===== src/rtl/mem_stage_pipe_pkg.sv =====
// Shared pipeline-register package.
// Holds the skid-mode encodings, the default control/data widths for the
// EX/MEM and MEM/WB stage registers, and the positions of the control bits
// inside the control field.
package mem_stage_pipe_pkg;

   // Values for the SKID_EN parameter.
   localparam int SKID_OFF = 0;   // single entry, combinational in_ready
   localparam int SKID_ON  = 1;   // main + skid entry, registered in_ready

   // EX/MEM register: RegWrite, MemtoReg, MemWrite;
   // ALUResult 32 + WriteData 32 + rd 5 + rs2 5.
   localparam int EXMEM_CTRL_W = 3;
   localparam int EXMEM_DATA_W = 74;

   // MEM/WB register: RegWrite, MemtoReg;
   // ReadData 32 + ALUResult 32 + rd 5.
   localparam int MEMWB_CTRL_W = 2;
   localparam int MEMWB_DATA_W = 69;

   // Control-bit positions within the control field.
   localparam int REGWRITE_BIT = 0;
   localparam int MEMTOREG_BIT = 1;
   localparam int MEMWRITE_BIT = 2;

endpackage


===== src/rtl/mem_stage_pipe_entry_reg.sv =====
// pipe_entry_reg: one valid + ctrl + data holding register.
// Ports:
//   clk, rst      clock and synchronous active-high reset (clears everything)
//   clr           invalidate the entry (ctrl zeroed, data held)
//   load          capture valid_in/ctrl_in/data_in
//   valid_in, ctrl_in, data_in   entry presented for loading
//   valid, ctrl, data            held entry
// Priority: rst > clr > load > hold. Loading a bubble (valid_in=0) zeroes
// ctrl and keeps the previous data, so bubbles never carry live control.
module pipe_entry_reg
   import mem_stage_pipe_pkg::*;
#(
   parameter int CTRL_W = EXMEM_CTRL_W,
   parameter int DATA_W = EXMEM_DATA_W
) (
   input  logic              clk,
   input  logic              rst,
   input  logic              clr,
   input  logic              load,
   input  logic              valid_in,
   input  logic [CTRL_W-1:0] ctrl_in,
   input  logic [DATA_W-1:0] data_in,
   output logic              valid,
   output logic [CTRL_W-1:0] ctrl,
   output logic [DATA_W-1:0] data
);

   logic              valid_q, valid_d;
   logic [CTRL_W-1:0] ctrl_q,  ctrl_d;
   logic [DATA_W-1:0] data_q,  data_d;

   always_comb begin
      valid_d = valid_q;
      ctrl_d  = ctrl_q;
      data_d  = data_q;
      if (clr) begin
         valid_d = 1'b0;
         ctrl_d  = '0;
      end else if (load) begin
         valid_d = valid_in;
         ctrl_d  = valid_in ? ctrl_in : '0;
         if (valid_in) begin
            data_d = data_in;
         end
      end
   end

   always_ff @(posedge clk) begin
      if (rst) begin
         valid_q <= 1'b0;
         ctrl_q  <= '0;
         data_q  <= '0;
      end else begin
         valid_q <= valid_d;
         ctrl_q  <= ctrl_d;
         data_q  <= data_d;
      end
   end

   assign valid = valid_q;
   assign ctrl  = ctrl_q;
   assign data  = data_q;

endmodule


===== src/rtl/mem_stage_pipe.sv =====
// mem_stage_pipe: generic pipeline-stage register with valid/ready handshake,
// optional skid entry, synchronous flush, bubble ctrl-zeroing and a
// saturating stall counter.
// Ports:
//   CLK, RESET            clock, synchronous active-high reset
//   Stall                 global hold: no accept, no emit, state frozen
//   Flush                 drop every held entry on the next edge
//   in_valid/in_ready     upstream handshake; in_ctrl/in_data payload
//   out_valid/out_ready   downstream handshake; out_ctrl/out_data payload
//   stall_cnt             saturating count of cycles holding a valid entry
// Handshake: a transfer happens on an edge where valid and ready are both
// high; go = out_ready & ~Stall, out_fire = out_valid & go,
// in_fire = in_valid & in_ready. Entries leave in arrival order.
module mem_stage_pipe
   import mem_stage_pipe_pkg::*;
#(
   parameter int CTRL_W  = EXMEM_CTRL_W,
   parameter int DATA_W  = EXMEM_DATA_W,
   parameter int SKID_EN = SKID_ON,
   parameter int CNT_W   = 16
) (
   input  logic              CLK,
   input  logic              RESET,
   input  logic              Stall,
   input  logic              Flush,
   input  logic              in_valid,
   output logic              in_ready,
   input  logic [CTRL_W-1:0] in_ctrl,
   input  logic [DATA_W-1:0] in_data,
   output logic              out_valid,
   input  logic              out_ready,
   output logic [CTRL_W-1:0] out_ctrl,
   output logic [DATA_W-1:0] out_data,
   output logic [CNT_W-1:0]  stall_cnt
);

   logic              go, out_fire, in_fire;

   logic              main_valid;
   logic [CTRL_W-1:0] main_ctrl;
   logic [DATA_W-1:0] main_data;
   logic              main_load, main_clr, main_vin;
   logic [CTRL_W-1:0] main_cin;
   logic [DATA_W-1:0] main_din;

   logic              skid_valid;
   logic [CTRL_W-1:0] skid_ctrl;
   logic [DATA_W-1:0] skid_data;

   logic [CNT_W-1:0]  stall_cnt_q, stall_cnt_d;

   assign go       = out_ready & ~Stall;
   assign out_fire = main_valid & go;
   assign in_fire  = in_valid & in_ready;

   // Main entry refills whenever it empties or emits: skid first (it is the
   // older entry), then the incoming entry, otherwise it becomes a bubble.
   always_comb begin
      main_load = 1'b0;
      main_clr  = 1'b0;
      main_vin  = 1'b0;
      main_cin  = '0;
      main_din  = in_data;
      if (Flush) begin
         main_clr = 1'b1;
      end else if (!Stall && (out_fire || !main_valid)) begin
         main_load = 1'b1;
         if (skid_valid) begin
            main_vin = 1'b1;
            main_cin = skid_ctrl;
            main_din = skid_data;
         end else if (in_fire) begin
            main_vin = 1'b1;
            main_cin = in_ctrl;
         end
      end
   end

   pipe_entry_reg #(.CTRL_W(CTRL_W), .DATA_W(DATA_W)) u_main (
      .clk      (CLK),
      .rst      (RESET),
      .clr      (main_clr),
      .load     (main_load),
      .valid_in (main_vin),
      .ctrl_in  (main_cin),
      .data_in  (main_din),
      .valid    (main_valid),
      .ctrl     (main_ctrl),
      .data     (main_data)
   );

   generate
      if (SKID_EN == SKID_ON) begin : g_skid
         logic skid_load, skid_clr;

         // in_ready depends only on registered state, so out_ready has no
         // combinational path to in_ready.
         assign in_ready = ~skid_valid & ~Stall;

         // Skid catches an accepted entry that main cannot take this edge,
         // and empties when main pulls it on the next emit.
         always_comb begin
            skid_load = 1'b0;
            skid_clr  = 1'b0;
            if (Flush) begin
               skid_clr = 1'b1;
            end else if (out_fire && skid_valid) begin
               skid_clr = 1'b1;
            end else if (in_fire && main_valid && !out_fire) begin
               skid_load = 1'b1;
            end
         end

         pipe_entry_reg #(.CTRL_W(CTRL_W), .DATA_W(DATA_W)) u_skid (
            .clk      (CLK),
            .rst      (RESET),
            .clr      (skid_clr),
            .load     (skid_load),
            .valid_in (1'b1),
            .ctrl_in  (in_ctrl),
            .data_in  (in_data),
            .valid    (skid_valid),
            .ctrl     (skid_ctrl),
            .data     (skid_data)
         );
      end else begin : g_no_skid
         assign skid_valid = 1'b0;
         assign skid_ctrl  = '0;
         assign skid_data  = '0;
         assign in_ready   = ~Stall & (~main_valid | out_ready);
      end
   endgenerate

   // Counts every cycle a valid entry is held back; sticks at all-ones.
   always_comb begin
      stall_cnt_d = stall_cnt_q;
      if (main_valid && !go && (stall_cnt_q != '1)) begin
         stall_cnt_d = stall_cnt_q + CNT_W'(1);
      end
   end

   always_ff @(posedge CLK) begin
      if (RESET) begin
         stall_cnt_q <= '0;
      end else begin
         stall_cnt_q <= stall_cnt_d;
      end
   end

   assign out_valid = main_valid;
   assign out_ctrl  = main_valid ? main_ctrl : '0;
   assign out_data  = main_data;
   assign stall_cnt = stall_cnt_q;

endmodule

===== config.mk =====
export PLATFORM = asap7
export DESIGN_NAME = mem_stage_pipe
export DESIGN_NICKNAME = d
export VERILOG_FILES = /design/src/rtl/mem_stage_pipe_pkg.sv /design/src/rtl/mem_stage_pipe_entry_reg.sv /design/src/rtl/mem_stage_pipe.sv
export SDC_FILE = /design/constraint.sdc
export NUM_CORES = 1
export LEC_CHECK = 0
export BUFFER_PORTS_ARGS = -buffer_cell BUFx2_ASAP7_75t_R
export CAP_MARGIN = 10
export CORE_ASPECT_RATIO = 1.2
export CORE_MARGIN = 1.5
export CORE_UTILIZATION = 61
export CORNER = WC
export DETAILED_ROUTE_END_ITERATION = 8
export HOLD_SLACK_MARGIN = 5.0
export PLACE_DENSITY = 0.94
export SYNTH_ARGS = -nofsm -noshare
export SYNTH_HDL_FRONTEND = slang
export SYNTH_SLANG_ARGS = --single-unit

===== constraint.sdc =====
# times in ps, capacitances in fF
create_clock -name CLK -period 1050 [get_ports CLK]
set_input_delay 0 -clock CLK [delete_from_list [all_inputs] [get_ports CLK]]
set_output_delay 0 -clock CLK [all_outputs]
set_load 2 [all_outputs]

==> flow_summary.yaml, run 1 <==
outcome:
  outcome: "complete, no violations"
timing:
  worst_pin_slew_ps: 276
  drv_slew: 0
  tns_ps: 0
  finalHoldViolations: 0
  rsz0062_at_grt: "false"
  fin_skew_ps: 10.4
  max_freq_ghz: 1.46
  min_period_over_period_pct: 65.2
  setup_viol: 0
  fin_crit_ps: 685
  slew-limit-headroom_pct: 13.8
die:
  die_x_um: 16.0
  fp-row-count: 57
  core_um2: 200
  start_util_pct: 62.1
  die_area_um2: 299
  fp.dieH_um: 18.6
  io_pins: 178
min_path:
  hold-path-endpoint: "u_main.data[61]"
  min_path_cells: 6
  hp-start: "in_data[61]"
  hold_path_class: "input port to flop"
routing:
  dr.pass1.iters: 4
  ant_nets: 0
  drc: 0
  avgViaCountPerCell: 6.95
  drt_iter0_drc: 329
  drt_wl_total_mm: 3.06
  vias: 9798
  post_drt_wl_per_cell_um: 2.17
critical_path:
  worst_r2r_path_depth: 6
  critPathMaxStageDelay_ps: 164
  rrSetupSlack_ps: 365
  r2r_start: "u_main.valid"
  critPathLaunchType: "flop"
  rr_endpoint: "g_skid.u_skid.data[35]"
  path_cells: "AO21x1, OR5x2, BUFx5, NAND2x1, OA211x2, BUFx2"
  cp_slowest_cell: "OR5x2"
  required_ps: 1153
  cp.arrival_ps: 788
  worst_setup_path_end_kind: "flop"
  path_max_fanout: 81
  path_class: "flop to flop"
clock_network:
  clockBufferDepth: 2
  numClockSinks: 172
  htreeDepth: 4
  clkLatencyLatePin_ps: 126
  post_cts.repair.setup_buffers: 0
  root_buffer: "BUFx4"
  cts_tree: "done"
  numCtsBuffers: 17
  clk_pin_slew_ps: 26
global_routing:
  grt_max_degree: 90
  gr-total-overflow: 0
  grt_pass1_wl_mm: 4.20
  grt_pass1_vias: 8861
  grtUsageTotal_pct: 10.6
finish:
  syn2layout_area_growth_pct: 25.3
  fillers: 679
  drive_above_1_share_pct: 57.8
  most-common-layout-cells: "524 x BUFx2, 172 x DFFHQNx1, 158 x OA211x2, 151 x NAND2x1, 101 x INVx1"
  layout_commonest_cell: "BUFx2"
  finish.instance_area_um2: 156
  final_nets: 1366
  antenna_cells: 0
synth:
  postSynthAreaPerCell_um2: 0.140
  seq_area_frac_synth_pct: 40.3
  syn_area_um2: 124
  synth_cells: 887
  synth_nets: 970
  ys_ff_latch: 172
  yosys_warnings: 1
  synthDistinctLibCells: 28
power:
  ir_drop_v: 0.00144
  p_leak_nw: 2210
  cellPowerDensity_nw_per_um2: 2190
  total_power_uw: 341
placed_design:
  dpl.hpwl_mm: 1.51
  placed_cell_area_um2: 124
  io_buffers: 177
  finalWeightedCongestion: 0.548
job:
  cap_violations: 0
metal layers:
layer | vias to the layer above | global-route usage [%] | routed length [µm]
M1 | 3743 | - | -
M2 | 5184 | 21.5 | 964
M3 | 710 | 23.1 | 1630
M4 | 161 | 3.44 | 307
M5 | 0 | 3.30 | 161
M6 | 0 | 0 | 0
M7 | - | 0 | 0
registers in the layout, summed over array words and instances, names as in the netlist:
signal	cells
g_skid.u_skid.data	74
u_main.data	74
stall_cnt	16
g_skid.u_skid.ctrl	3
u_main.ctrl	3
g_skid.u_skid.valid	1
u_main.valid	1
layout make-up:
type / instances / area (µm²) / area share, %
clock buffer: 25 / 5.16 / 3.31
clock inverter: 7 / 0.933 / 0.599
inverter: 102 / 4.49 / 2.88
multi-input combinational: 459 / 52.7 / 33.8
sequential: 172 / 50.2 / 32.2
tap: 114 / 3.32 / 2.13
timing repair buffer: 531 / 39.0 / 25.1
power breakdown:
part / switching (mW) / internal [mW] / leakage, nW
Combinational: 0.0163 / 0.0197 / 1650
Sequential: 0.00186 / 0.156 / 437
Clock: 0.0608 / 0.0835 / 119
logic make-up after synthesis:
logic type	count (synthesis)	synth area share (%)
flip-flops	172	40.3
AND/OR/NAND/NOR	199	14.3
AO/OA/AOI/OAI	256	27.6
XOR/XNOR	4	0.516
buffers and inverters	256	17.3
worst max path at each step:
stage	from	end
2_1_floorplan	u_main.valid	g_skid.u_skid.data[14]
3_3_place_gp	u_main.valid	g_skid.u_skid.data[27]
3_5_place_dp	u_main.valid	g_skid.u_skid.data[50]
4_1_cts	u_main.valid	g_skid.u_skid.data[33]
5_1_grt	u_main.valid	g_skid.u_skid.data[35]
6_report	u_main.valid	g_skid.u_skid.data[35]
synthesized netlist by cell type:
cell	n	area, µm²
DFFHQNx1	172	50.2
OA211x2	158	18.4
NAND2x1	151	13.2
INVx1	102	4.46
AOI211x1	74	12.9
BUFx6f	60	8.75
BUFx2	57	4.16
BUFx3	30	2.62
NOR2x1	11	0.962
AND2x2	10	0.875
OAI21x1	10	1.17
AND3x1	5	0.437
BUFx12f	5	1.31
OR3x1	5	0.437
OR2x2	4	0.350
OR4x1	4	0.408
OR4x2	4	0.467
XNOR2x2	4	0.642
AO21x1	3	0.262
AOI22x1	3	0.437
OAI22x1	3	0.437
AOI21x1	2	0.233
BUFx4f	2	0.233
OA21x2	2	0.204
OR5x1	2	0.233
OR5x2	2	0.262
AND4x1	1	0.102
AO211x2	1	0.233
stage by stage:
stage,instances,hold slack [ps],util (%),setup WS [ps]
6_report,1410,6.91,77.8,365
5_1_grt,1410,5.72,77.8,356
4_1_cts,1280,-72.0,73.0,388
3_5_place_dp,1032,59.0,62.1,421
3_3_place_gp,1032,58.7,62.1,430
2_1_floorplan,887,28.5,-,591
what timing repair did:
| action | in CTS | in global routing |
|---|---|---|
| hold buffers | 216 | 130 |
| gates resized for setup | 0 | 0 |
| hold endpoints to repair | 157 | 125 |
critical path: cells and delay by family (launching register included):
kind                   cells  cell delay, ps
AO/OA/AOI/OAI              2             132
AND/OR/NAND/NOR            2             213
flip-flops                 1             127
buffers and inverters      2             164
(Power assumes the default switching activity.)
==> run 2, diff against run 1 <==
--- a/config.mk
+++ b/config.mk
@@ -9,11 +9,11 @@
 export CAP_MARGIN = 10
 export CORE_ASPECT_RATIO = 1.2
 export CORE_MARGIN = 1.5
-export CORE_UTILIZATION = 61
+export CORE_UTILIZATION = 51
 export CORNER = WC
 export DETAILED_ROUTE_END_ITERATION = 8
 export HOLD_SLACK_MARGIN = 5.0
-export PLACE_DENSITY = 0.94
+export PLACE_DENSITY = 0.85
 export SYNTH_ARGS = -nofsm -noshare
 export SYNTH_HDL_FRONTEND = slang
 export SYNTH_SLANG_ARGS = --single-unit
==> constraint.sdc (replaced) <==
# times in ps, capacitances in fF
create_clock -name CLK -period 620 [get_ports CLK]
set_input_delay 0 -clock CLK [delete_from_list [all_inputs] [get_ports CLK]]
set_output_delay 0 -clock CLK [all_outputs]
set_load 2 [all_outputs]
==> flow_summary.yaml, run 2 (synthesis results as in run 1) <==
clock_network:
  post_cts.repair.setup_buffers: 0
  root_buffer: "BUFx4"
  htreeDepth: 4
  clk_pin_slew_ps: 25
  clkLatencyLatePin_ps: 128
  numCtsBuffers: 17
  cts_resized: 0
  numClockSinks: 172
  cts_tree: "done"
  clockBufferDepth: 2
timing:
  layout_setup_ws_ps: 64.2
  min_period_over_period_pct: 89.6
  setup_viol: 0
  max_freq_ghz: 1.80
  tns_ps: 0
  fin_skew_ps: 8.66
  slew-limit-headroom_pct: 21.6
  rsz0062_at_grt: "false"
  fin_crit_ps: 556
  whs_ps: 21.6
  finalHoldViolations: 0
  drv_slew: 0
  worst_pin_slew_ps: 251
placed_design:
  dp.cells: 1053
  dpl.hpwl_mm: 1.66
  place_ws_ps: 105
  finalWeightedCongestion: 0.541
  io_buffers: 177
critical_path:
  cp.arrival_ps: 661
  path_max_fanout: 44
  critPathMaxStageDelay_ps: 135
  path_class: "flop to flop"
  worst_r2r_path_depth: 6
  rrSetupSlack_ps: 64
  cp_num_buf_inv: 2
  cp.depth: 6
  worst_setup_path_end_kind: "flop"
  required_ps: 725
  path_cells: "AO21x1, OR5x2, BUFx5, NAND2x1, OA211x2, BUFx2"
  r2r_start: "u_main.valid"
  rr_endpoint: "g_skid.u_skid.data[47]"
  critPathLaunchType: "flop"
  cpLargestDelayFamily: "simple AND/OR/NAND/NOR gates"
  cp_slowest_cell: "OR5x2"
finish:
  multiInputGateArea_um2: 52.7
  final_nets: 1361
  syn2layout_area_growth_pct: 25.9
  antenna_cells: 0
  seq_area_um2: 50.2
  layoutNonFillerInstCount: 1415
  most-common-layout-cells: "512 x BUFx2, 172 x DFFHQNx1, 158 x OA211x2, 151 x NAND2x1, 101 x INVx1"
  layout_commonest_cell: "BUFx2"
  drive_above_1_share_pct: 57.6
  fillers: 915
routing:
  dr.pass1.iters: 5
  drt_wl_total_mm: 2.96
  ant_nets: 0
  wl_m4_um: 293
  drc: 0
  vias: 9662
  m3_length_mm: 1.53
  post_drt_wl_per_cell_um: 2.09
  avgViaCountPerCell: 6.83
  m2_length_mm: 1.02
  drt_iter0_drc: 147
die:
  die_area_um2: 347
  start_util_pct: 52.3
  core_um2: 238
  fp-row-count: 62
  fp.dieH_um: 20.1
  io_pins: 178
  die_x_um: 17.3
power:
  p_leak_nw: 2200
  total_power_uw: 586
  ir_drop_v: 0.00185
  cellPowerDensity_nw_per_um2: 3740
global_routing:
  gr-total-overflow: 0
  grtUsageTotal_pct: 9.29
  grt_pass1_wl_mm: 4.30
  grt_pass1_vias: 8740
  grt_max_degree: 61
outcome:
  outcome: "complete, no violations"
min_path:
  hp-start: "in_data[56]"
  min_path_cells: 7
  hold_path_class: "input port to flop"
  hold-path-endpoint: "u_main.data[56]"
job:
  cap_violations: 0
==> run 2: changes by cell type in the layout (fill, tap and decap cells not counted), sizes merged <==
cell and change:
BUF -7, CKINVDC +2
==> run 2: worst max-delay path by stage <==
stage / endpoint / from
floorplan: g_skid.u_skid.data[14] / u_main.valid
finish: g_skid.u_skid.data[47] / u_main.valid
CTS: g_skid.u_skid.data[38] / u_main.valid
global route: g_skid.u_skid.data[40] / u_main.valid
global placement: g_skid.u_skid.data[29] / u_main.valid
detailed placement: g_skid.u_skid.data[37] / u_main.valid
==> run 2: tightest hold or removal path: stages <==
cell and delay (ps):
BUFx2 23, BUFx2 26, BUFx2 26, BUFx2 29, NAND2x1 16, OA211x2 34, AOI211x1 14
==> run 2: power breakdown <==
part | total, mW | switching [mW] | internal, mW
Sequential | 0.268 | 0.00303 | 0.265
Clock | 0.256 | 0.108 | 0.147
Combinational | 0.0615 | 0.0269 | 0.0330
Total | 0.586 | 0.138 | 0.445
==> run 2: layout make-up <==
| class | instances | area share (%) |
|---|---|---|
| clock buffers | 23 | 3.32 |
| clock inverters | 9 | 1.01 |
| inverters | 102 | 2.87 |
| multi-input cells | 459 | 33.7 |
| flip-flops and latches | 172 | 32.0 |
| well taps | 124 | 2.31 |
| repair buffers | 526 | 24.8 |
==> run 2: metrics by stage <==
step	instance area, µm²	util (%)
2_1_floorplan	124	-
3_3_place_gp	126	52.9
3_5_place_dp	126	52.9
4_1_cts	149	62.5
5_1_grt	157	65.9
6_report	157	65.9
==> run 2: repair_timing <==
action	in CTS	in global routing
endpoints found under the hold margin	158	158
hold buffers	219	111
setup endpoints to repair	0	0
==> run 2: metal layers <==
metal | vias up | part of all wire [%] | GRT usage (%)
M2 | 5179 | 35 | 19.9
M5 | 0 | 3.8 | 2.73
M3 | 642 | 52 | 19.0
M7 | - | 0 | 0
M6 | 0 | 0 | 0
M4 | 108 | 9.9 | 3.66
M1 | 3733 | - | -
